`src/rtl/div3_pkg.sv`:
```
// div3_pkg: shared types and constants for the serial divide-by-3 unit
package div3_pkg;
  typedef enum logic [1:0] {IDLE, RUN, DONE} state_e;
  localparam int DIV3_REM_W = 2;
  localparam logic [DIV3_REM_W:0] DIV3_DIVISOR = 3'd3;
endpackage

```
`src/rtl/div3_serial_if.sv`:
```
// div3_serial_if: dividend input and quotient/remainder output handshake bundle
interface div3_serial_if
  import div3_pkg::*;
#(
  parameter int W = 8
);
  logic                  in_valid;
  logic                  in_ready;
  logic [W-1:0]          in_data;
  logic                  out_valid;
  logic                  out_ready;
  logic [W-1:0]          out_q;
  logic [DIV3_REM_W-1:0] out_r;
  modport master (output in_valid, in_data, out_ready, input in_ready, out_valid, out_q, out_r);
  modport slave  (input in_valid, in_data, out_ready, output in_ready, out_valid, out_q, out_r);
endinterface

```
`src/rtl/div3_step.sv`:
```
// div3_step: one MSB-first long-division step by 3
module div3_step
  import div3_pkg::*;
(
  input  logic [DIV3_REM_W-1:0] rem,
  input  logic                  din,
  output logic                  qbit,
  output logic [DIV3_REM_W-1:0] rem_next
);
  logic [DIV3_REM_W:0] t;
  // subtract the divisor whenever the partial remainder reaches it; result stays 0..2
  always_comb begin
    t = {rem, din};
    qbit = t >= DIV3_DIVISOR;
    rem_next = qbit ? DIV3_REM_W'(t - DIV3_DIVISOR) : DIV3_REM_W'(t);
  end
endmodule

```
`src/rtl/div3_serial.sv`:
```
// div3_serial: bit-serial divide-by-3, one quotient bit per clock
module div3_serial
  import div3_pkg::*;
#(
  parameter int W = 8
) (
  input logic          clk,
  input logic          rst_n,
  div3_serial_if.slave bus
);
  localparam int CW = $clog2(W);
  state_e                state_q, state_d;
  logic [W-1:0]          dvd_q, dvd_d, quo_q, quo_d, oq_q, oq_d;
  logic [DIV3_REM_W-1:0] rem_q, rem_d, or_q, or_d, rem_nx;
  logic [CW-1:0]         cnt_q, cnt_d;
  logic                  qbit;

  div3_step u_step (.rem(rem_q), .din(dvd_q[W-1]), .qbit(qbit), .rem_next(rem_nx));

  assign bus.in_ready  = state_q == IDLE;
  assign bus.out_valid = state_q == DONE;
  assign bus.out_q     = oq_q;
  assign bus.out_r     = or_q;

  // accept in IDLE, one division step per RUN cycle, publish result registers on entering DONE
  always_comb begin
    state_d = state_q;
    dvd_d = dvd_q;
    quo_d = quo_q;
    rem_d = rem_q;
    cnt_d = cnt_q;
    oq_d = oq_q;
    or_d = or_q;
    case (state_q)
      IDLE: if (bus.in_valid) begin
        state_d = RUN;
        dvd_d = bus.in_data;
        quo_d = '0;
        rem_d = '0;
        cnt_d = CW'(W - 1);
      end
      RUN: begin
        dvd_d = dvd_q << 1;
        quo_d = {quo_q[W-2:0], qbit};
        rem_d = rem_nx;
        cnt_d = cnt_q == '0 ? cnt_q : cnt_q - CW'(1);
        state_d = cnt_q == '0 ? DONE : RUN;
        oq_d = cnt_q == '0 ? {quo_q[W-2:0], qbit} : oq_q;
        or_d = cnt_q == '0 ? rem_nx : or_q;
      end
      DONE: state_d = bus.out_ready ? IDLE : DONE;
      default: state_d = IDLE;
    endcase
  end

  // state and datapath registers; reset aborts any operation in flight
  always_ff @(posedge clk) begin
    if (!rst_n) begin
      state_q <= IDLE;
      dvd_q <= '0;
      quo_q <= '0;
      rem_q <= '0;
      cnt_q <= '0;
      oq_q <= '0;
      or_q <= '0;
    end else begin
      state_q <= state_d;
      dvd_q <= dvd_d;
      quo_q <= quo_d;
      rem_q <= rem_d;
      cnt_q <= cnt_d;
      oq_q <= oq_d;
      or_q <= or_d;
    end
  end
endmodule

```
`src/flat_wrapper.sv`:
```
// flat-port wrapper written by rule: the top's interface ports become plain ports
module div3_serial_flat import div3_pkg::*;
#(
  parameter int W = 8
)
  (clk, rst_n, bus_in_valid, bus_in_data, bus_out_ready, bus_in_ready, bus_out_valid, bus_out_q, bus_out_r);
  div3_serial_if #(.W(W)) bus_i ();
  input logic clk;
  input logic rst_n;
  input wire logic [$bits(bus_i.in_valid)-1:0] bus_in_valid;
  input wire logic [$bits(bus_i.in_data)-1:0] bus_in_data;
  input wire logic [$bits(bus_i.out_ready)-1:0] bus_out_ready;
  output wire logic [$bits(bus_i.in_ready)-1:0] bus_in_ready;
  output wire logic [$bits(bus_i.out_valid)-1:0] bus_out_valid;
  output wire logic [$bits(bus_i.out_q)-1:0] bus_out_q;
  output wire logic [$bits(bus_i.out_r)-1:0] bus_out_r;
  assign bus_i.in_valid = bus_in_valid;
  assign bus_i.in_data = bus_in_data;
  assign bus_i.out_ready = bus_out_ready;
  assign bus_in_ready = bus_i.in_ready;
  assign bus_out_valid = bus_i.out_valid;
  assign bus_out_q = bus_i.out_q;
  assign bus_out_r = bus_i.out_r;
  div3_serial #(.W(W)) u_core (.clk(clk), .rst_n(rst_n), .bus(bus_i));
endmodule
```
`config.mk`:
```
export PLATFORM = ihp-sg13g2
export DESIGN_NAME = div3_serial_flat
export DESIGN_NICKNAME = d
export VERILOG_FILES = /design/src/rtl/div3_pkg.sv /design/src/rtl/div3_serial_if.sv /design/src/rtl/div3_step.sv /design/src/rtl/div3_serial.sv /design/src/flat_wrapper.sv
export SDC_FILE = /design/constraint.sdc
export NUM_CORES = 1
export LEC_CHECK = 0
export BUFFER_PORTS_ARGS = -buffer_cell sg13g2_buf_2
export CAP_MARGIN = 10
export CORE_MARGIN = 24
export CORE_UTILIZATION = 60
export DETAILED_ROUTE_END_ITERATION = 16
export GPL_TIMING_DRIVEN = 0
export PLACE_DENSITY = 0.85
export REMOVE_ABC_BUFFERS = 1
export SYNTH_ARGS = -nofsm -noshare
export SYNTH_HDL_FRONTEND = slang
export SYNTH_SLANG_ARGS = --single-unit
```
`constraint.sdc`:
```
create_clock -name clk -period 1.45 [get_ports clk]
set_input_delay 0 -clock clk [delete_from_list [all_inputs] [get_ports clk]]
set_output_delay 0 -clock clk [all_outputs]
set_load 0.02 [all_outputs]
```
## Word-level counts from Yosys, hierarchy flattened

Index checks and enable logic that the tools add are counted.

- Output and inout port bits: 12
- Memories: 0
- Input port bits: 12
- Register bits after elaboration: 32
- RAM bits: 0
- Bits in latches: 0
- Memory bits (read-only): 0
- Logic and storage cells: 34

- Reductions and logical operators: 6
- Divide/modulo/power cells: 0
- Multiply operators: 0
- Bitwise logic cells: 0
- Mux-type cells: 14
- Add/sub/neg operators: 2
- Shift operators: 0
- Magnitude comparators: 1
- Eq/ne operators: 4

Operator list:

| kind | count |
|---|---|
| one-hot mux 8 bit (2 select lines) | 1 |
| one-hot mux 7 bit (2 select lines) | 1 |
| 2-to-1 mux 2 bit | 5 |
| 2-to-1 mux 8 bit | 1 |
| 2-to-1 mux 7 bit | 1 |
| 2-to-1 mux 3 bit | 2 |
| one-hot mux 2 bit (3 select lines) | 1 |
| one-hot mux 3 bit (2 select lines) | 1 |
| != test 2 bit (second input constant) | 2 |
| one-hot mux 2 bit (2 select lines) | 1 |
| AND reduction 2 bit | 2 |
| >= comparator 3 x 2 -> 1 bit (second input constant) | 1 |
| logical NOT 3 bit | 1 |
| AND reduction 3 bit | 1 |
| subtractor 3 x 1 -> 3 bit (second input constant) | 1 |
| equality test 2 x 1 -> 1 bit (second input constant) | 1 |
| equality test 2 bit (second input constant) | 1 |
| logical NOT 2 bit | 1 |
| nonzero test 2 bit | 1 |
| subtractor 2 bit (second input constant) | 1 |

## Logic depth before layout (Yosys ltp)

Gate-level depths: netlist (run 1).

- Word-level depth: 3
- Depth in mapped cells: 6
- Depth with buffers taken out: 4

## Modules after synthesis

From an unflattened synthesis (run 1), not the netlist that was laid out.

- Cells, all modules: 159
- Area, all modules: 2922.6 um2

By module, submodules not included:

| module | cells an instance | times used | area an instance (um2) | sequential area each (um2) |
|---|---|---|---|---|
| div3_serial | 153 | 1 | 2855.5 | 1567.6 |
| div3_step | 6 | 1 | 67.1 | 0.0 |

## Worst setup path before layout (run 1)

OpenSTA, ideal clock, no wires.

- Kind: flip-flop to flip-flop
- From: reg u_core.state_q[1]
- To: reg u_core.oq_q[0] (netlist: u_core.bus.out_q[0])
- Setup slack: 529 ps
- Path buffers: 2
- Period minus slack after synthesis: 921 ps
- Arrival time: 789 ps
- Required time: 1318 ps
- Library setup time: 132 ps
- Stages on the path, launching flop included: 7
- Cells stage by stage: dfrbpq_1 -> buf_8 -> or2_2 -> nor3_2 -> buf_8 -> nand2b_1 -> a21oi_2

- Cells in the longest elaborated chain, start to end: 2

RTL lines:

| element | RTL line | source |
|---|---|---|
| from (decl) | div3_serial.sv:12 | `state_e state_q, state_d;` |
| from (signal assigned) | div3_serial.sv:67 | `state_q <= state_d;` |
| equality test 2 x 1 -> 1 bit | div3_serial.sv:34 | `case (state_q)` |
| AND reduction 2 bit (no line) | - |  |
| to (signal assigned) | div3_serial.sv:72 | `oq_q <= oq_d;` |
| to (decl) | div3_serial.sv:13 | `logic [W-1:0] dvd_q, dvd_d, quo_q, quo_d, oq_q, oq_d;` |

Every way passes these cells.
A chain may end at the register's enable or synchronous reset.

## Worst setup path after layout (run 1)

- From: reg u_core.state_q[0]
- To: reg u_core.dvd_q[2]

- Cells in the longest elaborated chain, start to end: 3
- Elaborated cells on any way between the ends: 6
- Classes of those cells: eq/ne (2); mux (1); reduce/logical (3)

RTL lines:

| element | RTL line | source |
|---|---|---|
| equality test 2 x 1 -> 1 bit or logical NOT 2 bit (tied branches) | div3_serial.sv:34 |  |
| nonzero test 2 bit (no line) or != test 2 bit (tied branches) | - |  |
| AND reduction 2 bit (no line) | - |  |
| to (signal assigned) | div3_serial.sv:68 | `dvd_q <= dvd_d;` |
| to (decl) | div3_serial.sv:13 |  |

Several ways; a longest one is shown, not always the timed one.

==> flow_summary.toml, run 1 <==
[logic_synthesis]
synth.area.top_cells = "dfrbpq_1, a21oi_1, a21oi_2"
synth_simple_gate_area_share_pct = 18.7
yosysMostFrequentCell = "dfrbpq_1"
synth_area_sq_um = 2830
synthFlopType = "dfrbpq_1"
synth_commonest_cells = "dfrbpq_1, a21oi_1, nor2_1, nand2b_1, o21ai_1"
synth_compound_area_share_pct = 20.1
synth_comb_area_leader = "compound AO/OA/AOI/OAI gates"
yosys.area.top_type = "dfrbpq_1"
synth_cell_types = 22
avgSynthCellArea_sq_um = 17.5
yosys_warnings = 1
synth_top_cell_area_share_pct = 55.4
ys_seq_area_share_pct = 55.4
synthesis.instances = 162
synth_xor_area_share_pct = 0
synth_seq_cells = 32
synth.area.mux_share_pct = 0

[clock_tree]
numCtsBuffers = 9
clkSlewWorstSetupHoldPaths_ns = 0.05
cts_sinks = 32
htreeDepth = 3
cts_setup_buffers = 0
clock_path_buffers = 2
cts-root-buf = "buf_2"
clkLatencyLatePin_ns = 0.23
cts_tree = "built"

[critical_path]
reg2reg_from = "u_core.state_q[0]"
crit_end = "u_core.dvd_q[2]"
start_kind = "register"
crit_type = "register to register"
worstSetupStartpoint = "u_core.state_q[0]"
r2r_slack_ns = 0.09
arrival_ns = 1.47
r2r-end = "u_core.dvd_q[2]"
end_kind = "register"
crit_fanout = 7
r2r_cells = 5
critPathRequiredTime_ns = 1.56

[timing]
fmax_mhz = 736
worst_pin_slew_ns = 0.309
setup_viol = 0
drv_slew = 0
period_share_pct = 93.7
rsz0062_at_grt = "no"
final-hold-violation-count = 0
relSlewSlack_pct = 87.7
hold-worst-slack_ns = 0.0645
drv_fanout = 0
fin_skew_ns = 0.0118
period_needed_ns = 1.36

[power]
combPwrFrac_pct = 12.4
total_power_mw = 1.80
power.switching_mw = 0.336
clkPwrFrac_pct = 16.9
swShare_pct = 18.7
p_per_area_nw_per_um2 = 517
ir_drop_v = 0.00722
p_leak_nw = 76.2
p_seq_share_pct = 70.7
intPower_mw = 1.47

[drt]
drtPass1Iterations = 4
wl_metal3_um = 2030
wl_metal4_um = 110
antenna_left = 0
route.detailed.wl_per_inst_um = 20.2
drc = 0
wl_metal2_um = 2680
viasPerCell = 5.43
dr.first_iter.drc_count = 58
dr_total_vias = 1298
routed_wl_um = 4830

[place]
hpwl_um = 3590
gp_congestion = 0.484
io_buffers = 23
dp.cells = 220

[global_routing]
overflow = 0
grt_start_max_net_pins = 9
gr-usage-all-layers_pct = 5.20
grt_pass1_vias = 1336
antenna_found_initial = 0
grt_pass1_wl_um = 7950

[final_layout]
antennaDiodeCount = 0
fin_cells = 239
syn_to_final_growth_pct = 23.2
drive_above_1_share_pct = 24.3
layout.nets = 253

[floorplan]
die_y_um = 117
row_count = 17
core_area_sq_um = 4410
die_x_um = 117
ios = 24
die_area_sq_um = 13600
initial_utilization_pct = 64.1
taps = 0

[worst_hold_path]
hp-class = "input pin to register"

[status]
status = "complete, no violations"

[run]
cap_violations = 0
-- through the flow --
stage	setup TNS, ns	utilization (%)	area (sq um)	setup slack [ns]
2_1_floorplan	0	-	2920	0.255
3_3_place_gp	0	71.0	3130	0.0491
3_5_place_dp	-0.340	73.3	3240	-0.0840
4_1_cts	0	79.0	3480	0.0411
5_1_grt	0	79.0	3490	0.0162
6_report	0	79.0	3490	0.0912
-- power by group through the flow --
stage / clock network (mW) / logic [mW] / registers (mW)
floorplan: 0 / 0.133 / 1.29
global placement: 0 / 0.174 / 1.29
detailed placement: 0 / 0.198 / 1.29
CTS: 0.315 / 0.219 / 1.27
global route: 0.354 / 0.249 / 1.27
finish: 0.305 / 0.224 / 1.27
-- placed cells by master (no fill, tap or decap) --
cell            n
a21o_1          1
nand2_2        10
and2_1          1
inv_1           5
tiehi          32
buf_1          11
a21oi_1        17
nor2b_1         3
nor2_1         16
a21oi_2        10
dlygate4sd3_1  10
buf_2          35
or2_2           1
nor3_2          1
nand2_1         8
or2_1           3
nor2_2          1
dfrbpq_1       32
nand2b_1       15
o21ai_1        15
a22oi_1        11
nor3_1          1
-- flip-flops by register name, indices dropped and copies added, names as in the netlist --
register and flops:
u_core.state_q 2, u_core.bus.out_r 2, u_core.rem_q 2, u_core.cnt_q 3, u_core.bus.out_q 8, u_core.quo_q 7, u_core.dvd_q 8
-- cells by family (layout without fill, tap and decap cells) --
kind of cell	count (synthesis)	in the layout
flip-flops	32	32
other	1	32
AO/OA/AOI/OAI	54	54
buffers and inverters	15	61
AND/OR/NAND/NOR	60	60
-- worst min-delay path by stage --
stage | depth (start not counted) | to | slack (ns) | start
global route | 4 | u_core.dvd_q[0] | 0.05 | bus_in_data[0]
CTS | 4 | u_core.dvd_q[0] | 0.06 | bus_in_data[0]
global placement | 3 | u_core.dvd_q[4] | 0.17 | bus_in_data[4]
detailed placement | 3 | u_core.dvd_q[4] | 0.17 | bus_in_data[4]
finish | 4 | u_core.dvd_q[0] | 0.06 | bus_in_data[0]
floorplan | 2 | u_core.state_q[1] | 0.08 | rst_n
-- repair_timing --
item / in CTS / in global routing
hold endpoints to repair: 8 / 0
gates resized for setup: 2 / 1
endpoints found under the setup margin: 5 / 6
hold buffers: 10 / 0
-- final cells by class --
cell class | instances | area [sq um]
fill | 196 | 925
timing repair buffer | 47 | 479
inverter | 5 | 27.2
sequential | 32 | 1570
tie | 32 | 232
clock buffer | 9 | 81.6
multi-input combinational | 114 | 1100
-- routing by layer --
layer	share of wire, %	global-route usage (%)
Metal5	0	0
Metal3	42	7.80
Metal4	2.3	0
Metal2	56	13.7
-- worst max-delay path, cell delays in order, from the launching register on --
cell and delay [ns]:
dfrbpq_1 0.27, nor2_1 0.11, nor2_1 0.27, o21ai_1 0.13
a21oi_1 0.09, dlygate4sd3_1 0.38
Note: power is estimated with default switching activity, not from simulation.
==> run 2, diff against run 1 <==
--- a/config.mk
+++ b/config.mk
@@ -11,7 +11,7 @@
 export CORE_UTILIZATION = 60
 export DETAILED_ROUTE_END_ITERATION = 16
 export GPL_TIMING_DRIVEN = 0
-export PLACE_DENSITY = 0.85
+export PLACE_DENSITY = 0.86
 export REMOVE_ABC_BUFFERS = 1
 export SYNTH_ARGS = -nofsm -noshare
 export SYNTH_HDL_FRONTEND = slang
==> run 2 against run 1 <==
- critical path depth increased by 2
- wire length is 3.1% higher
- highest routed layer unchanged
- maximum frequency rose by 3.9%
- global-route usage is 0.17 points higher
- combinational power is essentially flat
- first-iteration DRC count increased by 14%
- setup slack improved by 0.051 ns
- non-clock buffer count down 1
- largest power group unchanged
==> flow_summary.toml, run 2 (synthesis gave the netlist of run 1 again) <==
[critical_path]
end_kind = "register"
arrival_ns = 1.42
slowest_stage = "dlygate4sd3_1"
worst_path_most_repeated_cell = "buf_2"
crit_fanout = 8
crit_type = "register to register"
critPathMaxStageDelay_ns = 0.39
start_kind = "register"
path_cells = "buf_2, or2_2, nor3_2, buf_2, o21ai_1, dlygate4sd3_1, inv_1"
critPathRequiredTime_ns = 1.56

[clock_tree]
numCtsBuffers = 9
clkSlewWorstSetupHoldPaths_ns = 0.05
clock_path_buffers = 2
htreeDepth = 3
cts_tree = "built"
clkLatencyLatePin_ns = 0.23
cts-root-buf = "buf_2"
cts_setup_buffers = 0
cts_sinks = 32

[global_routing]
overflow = 0
antenna_found_initial = 0
gr-usage-all-layers_pct = 5.37
grt_start_max_net_pins = 9
grt_pass1_wl_um = 8220
grt_pass1_vias = 1322

[power]
ir_drop_v = 0.00283
combPwrFrac_pct = 12.5
p_seq_share_pct = 70.7
intPower_mw = 1.46
clkPwrFrac_pct = 16.9
p_leak_nw = 80.4
power.switching_mw = 0.339
swShare_pct = 18.8
total_power_mw = 1.80
p_per_area_nw_per_um2 = 518

[timing]
period_needed_ns = 1.31
rsz0062_at_grt = "no"
fin_skew_ns = 0.00782
fmax_mhz = 764
drv_fanout = 0
period_share_pct = 90.2
relSlewSlack_pct = 87.0
worst_pin_slew_ns = 0.325
worst_slack_ns = 0.142
setup_viol = 0
drv_slew = 0
final-hold-violation-count = 0

[drt]
viasPerCell = 5.35
drtPass1Iterations = 4
dr_total_vias = 1273
routed_wl_um = 4980
drc = 0
route.detailed.wl_per_inst_um = 20.9
dr.first_iter.drc_count = 66
antenna_left = 0

[final_layout]
final_cell_mix = "buf_2, dfrbpq_1, tiehi"
drive_above_1_share_pct = 24.8
layout.nets = 252
syn_to_final_growth_pct = 22.9
final_common_cell = "buf_2"
antennaDiodeCount = 0
fin_cells = 238
nFillCells = 178
final_util_pct = 78.8

[floorplan]
taps = 0
die_area_sq_um = 13600
die_y_um = 117
initial_utilization_pct = 64.1
die_x_um = 117
row_count = 17
core_area_sq_um = 4410
ios = 24

[place]
io_buffers = 23
gp_congestion = 0.494
place_ws_ns = -0.0902
dp.cells = 220
hpwl_um = 3720

[worst_hold_path]
hp-class = "input pin to register"

[run]
cap_violations = 0

[status]
status = "complete, no violations"
[run 2: what timing repair did]
item                                    in CTS  in global routing
cloned                                       0                  0
hold buffers                                 9                  0
resized for setup                            2                  3
endpoints found under the setup margin       5                  6
hold endpoints to repair                     8                  0
[run 2: metrics by stage]
stage	TNS, ns	instance area (sq um)	hold slack, ns
6_report	0	3480	0.0716
3_3_place_gp	0	3130	0.170
2_1_floorplan	0	2920	0.0846
5_1_grt	0	3480	0.0779
4_1_cts	0	3470	0.0563
3_5_place_dp	-0.379	3240	0.176
[run 2: worst paths after layout]
kind	startpoint	to	slack, ns	depth (start not counted)
hold reg to reg	u_core.bus.out_r[1]	u_core.bus.out_r[1]	0.31	2
setup reg to reg	u_core.state_q[1]	u_core.state_q[1]	0.14	7
hold / removal	bus_in_data[0]	u_core.dvd_q[0]	0.07	4
setup / recovery	u_core.state_q[1]	u_core.state_q[1]	0.14	7
[run 2: area by class of cell]
cell class / instances / area (sq um) / area share (%)
sequential: 32 / 1570 / 45.1
multi-input combinational: 114 / 1100 / 31.6
timing repair buffer: 46 / 470 / 13.5
tie: 32 / 232 / 6.68
clock buffer: 9 / 81.6 / 2.35
inverter: 5 / 27.2 / 0.783
[run 2: power groups by stage]
stage               combinational (mW)  sequential, mW  clock (mW)
finish                           0.225            1.27       0.304
global route                     0.249            1.28       0.352
CTS                              0.219            1.27       0.311
detailed placement               0.203            1.29           0
global placement                 0.174            1.29           0
floorplan                        0.133            1.29           0
[run 2: per-layer routing]
| metal | vias up | wire length (um) | track usage [%] |
|---|---|---|---|
| Metal2 | 557 | 2780 | 14.1 |
| Metal3 | 24 | 2100 | 8.08 |
| Metal5 | - | 0 | 0 |
| Metal1 | 692 | - | - |
| Metal4 | 0 | 102 | 0 |
[run 2: critical path, delay by kind of cell, from the launching register on]
kind / cells / cell delay [ns]
AND/OR/NAND/NOR: 2 / 0.26
AO/OA/AOI/OAI: 1 / 0.08
buffers and inverters: 4 / 0.67
flip-flops: 1 / 0.18
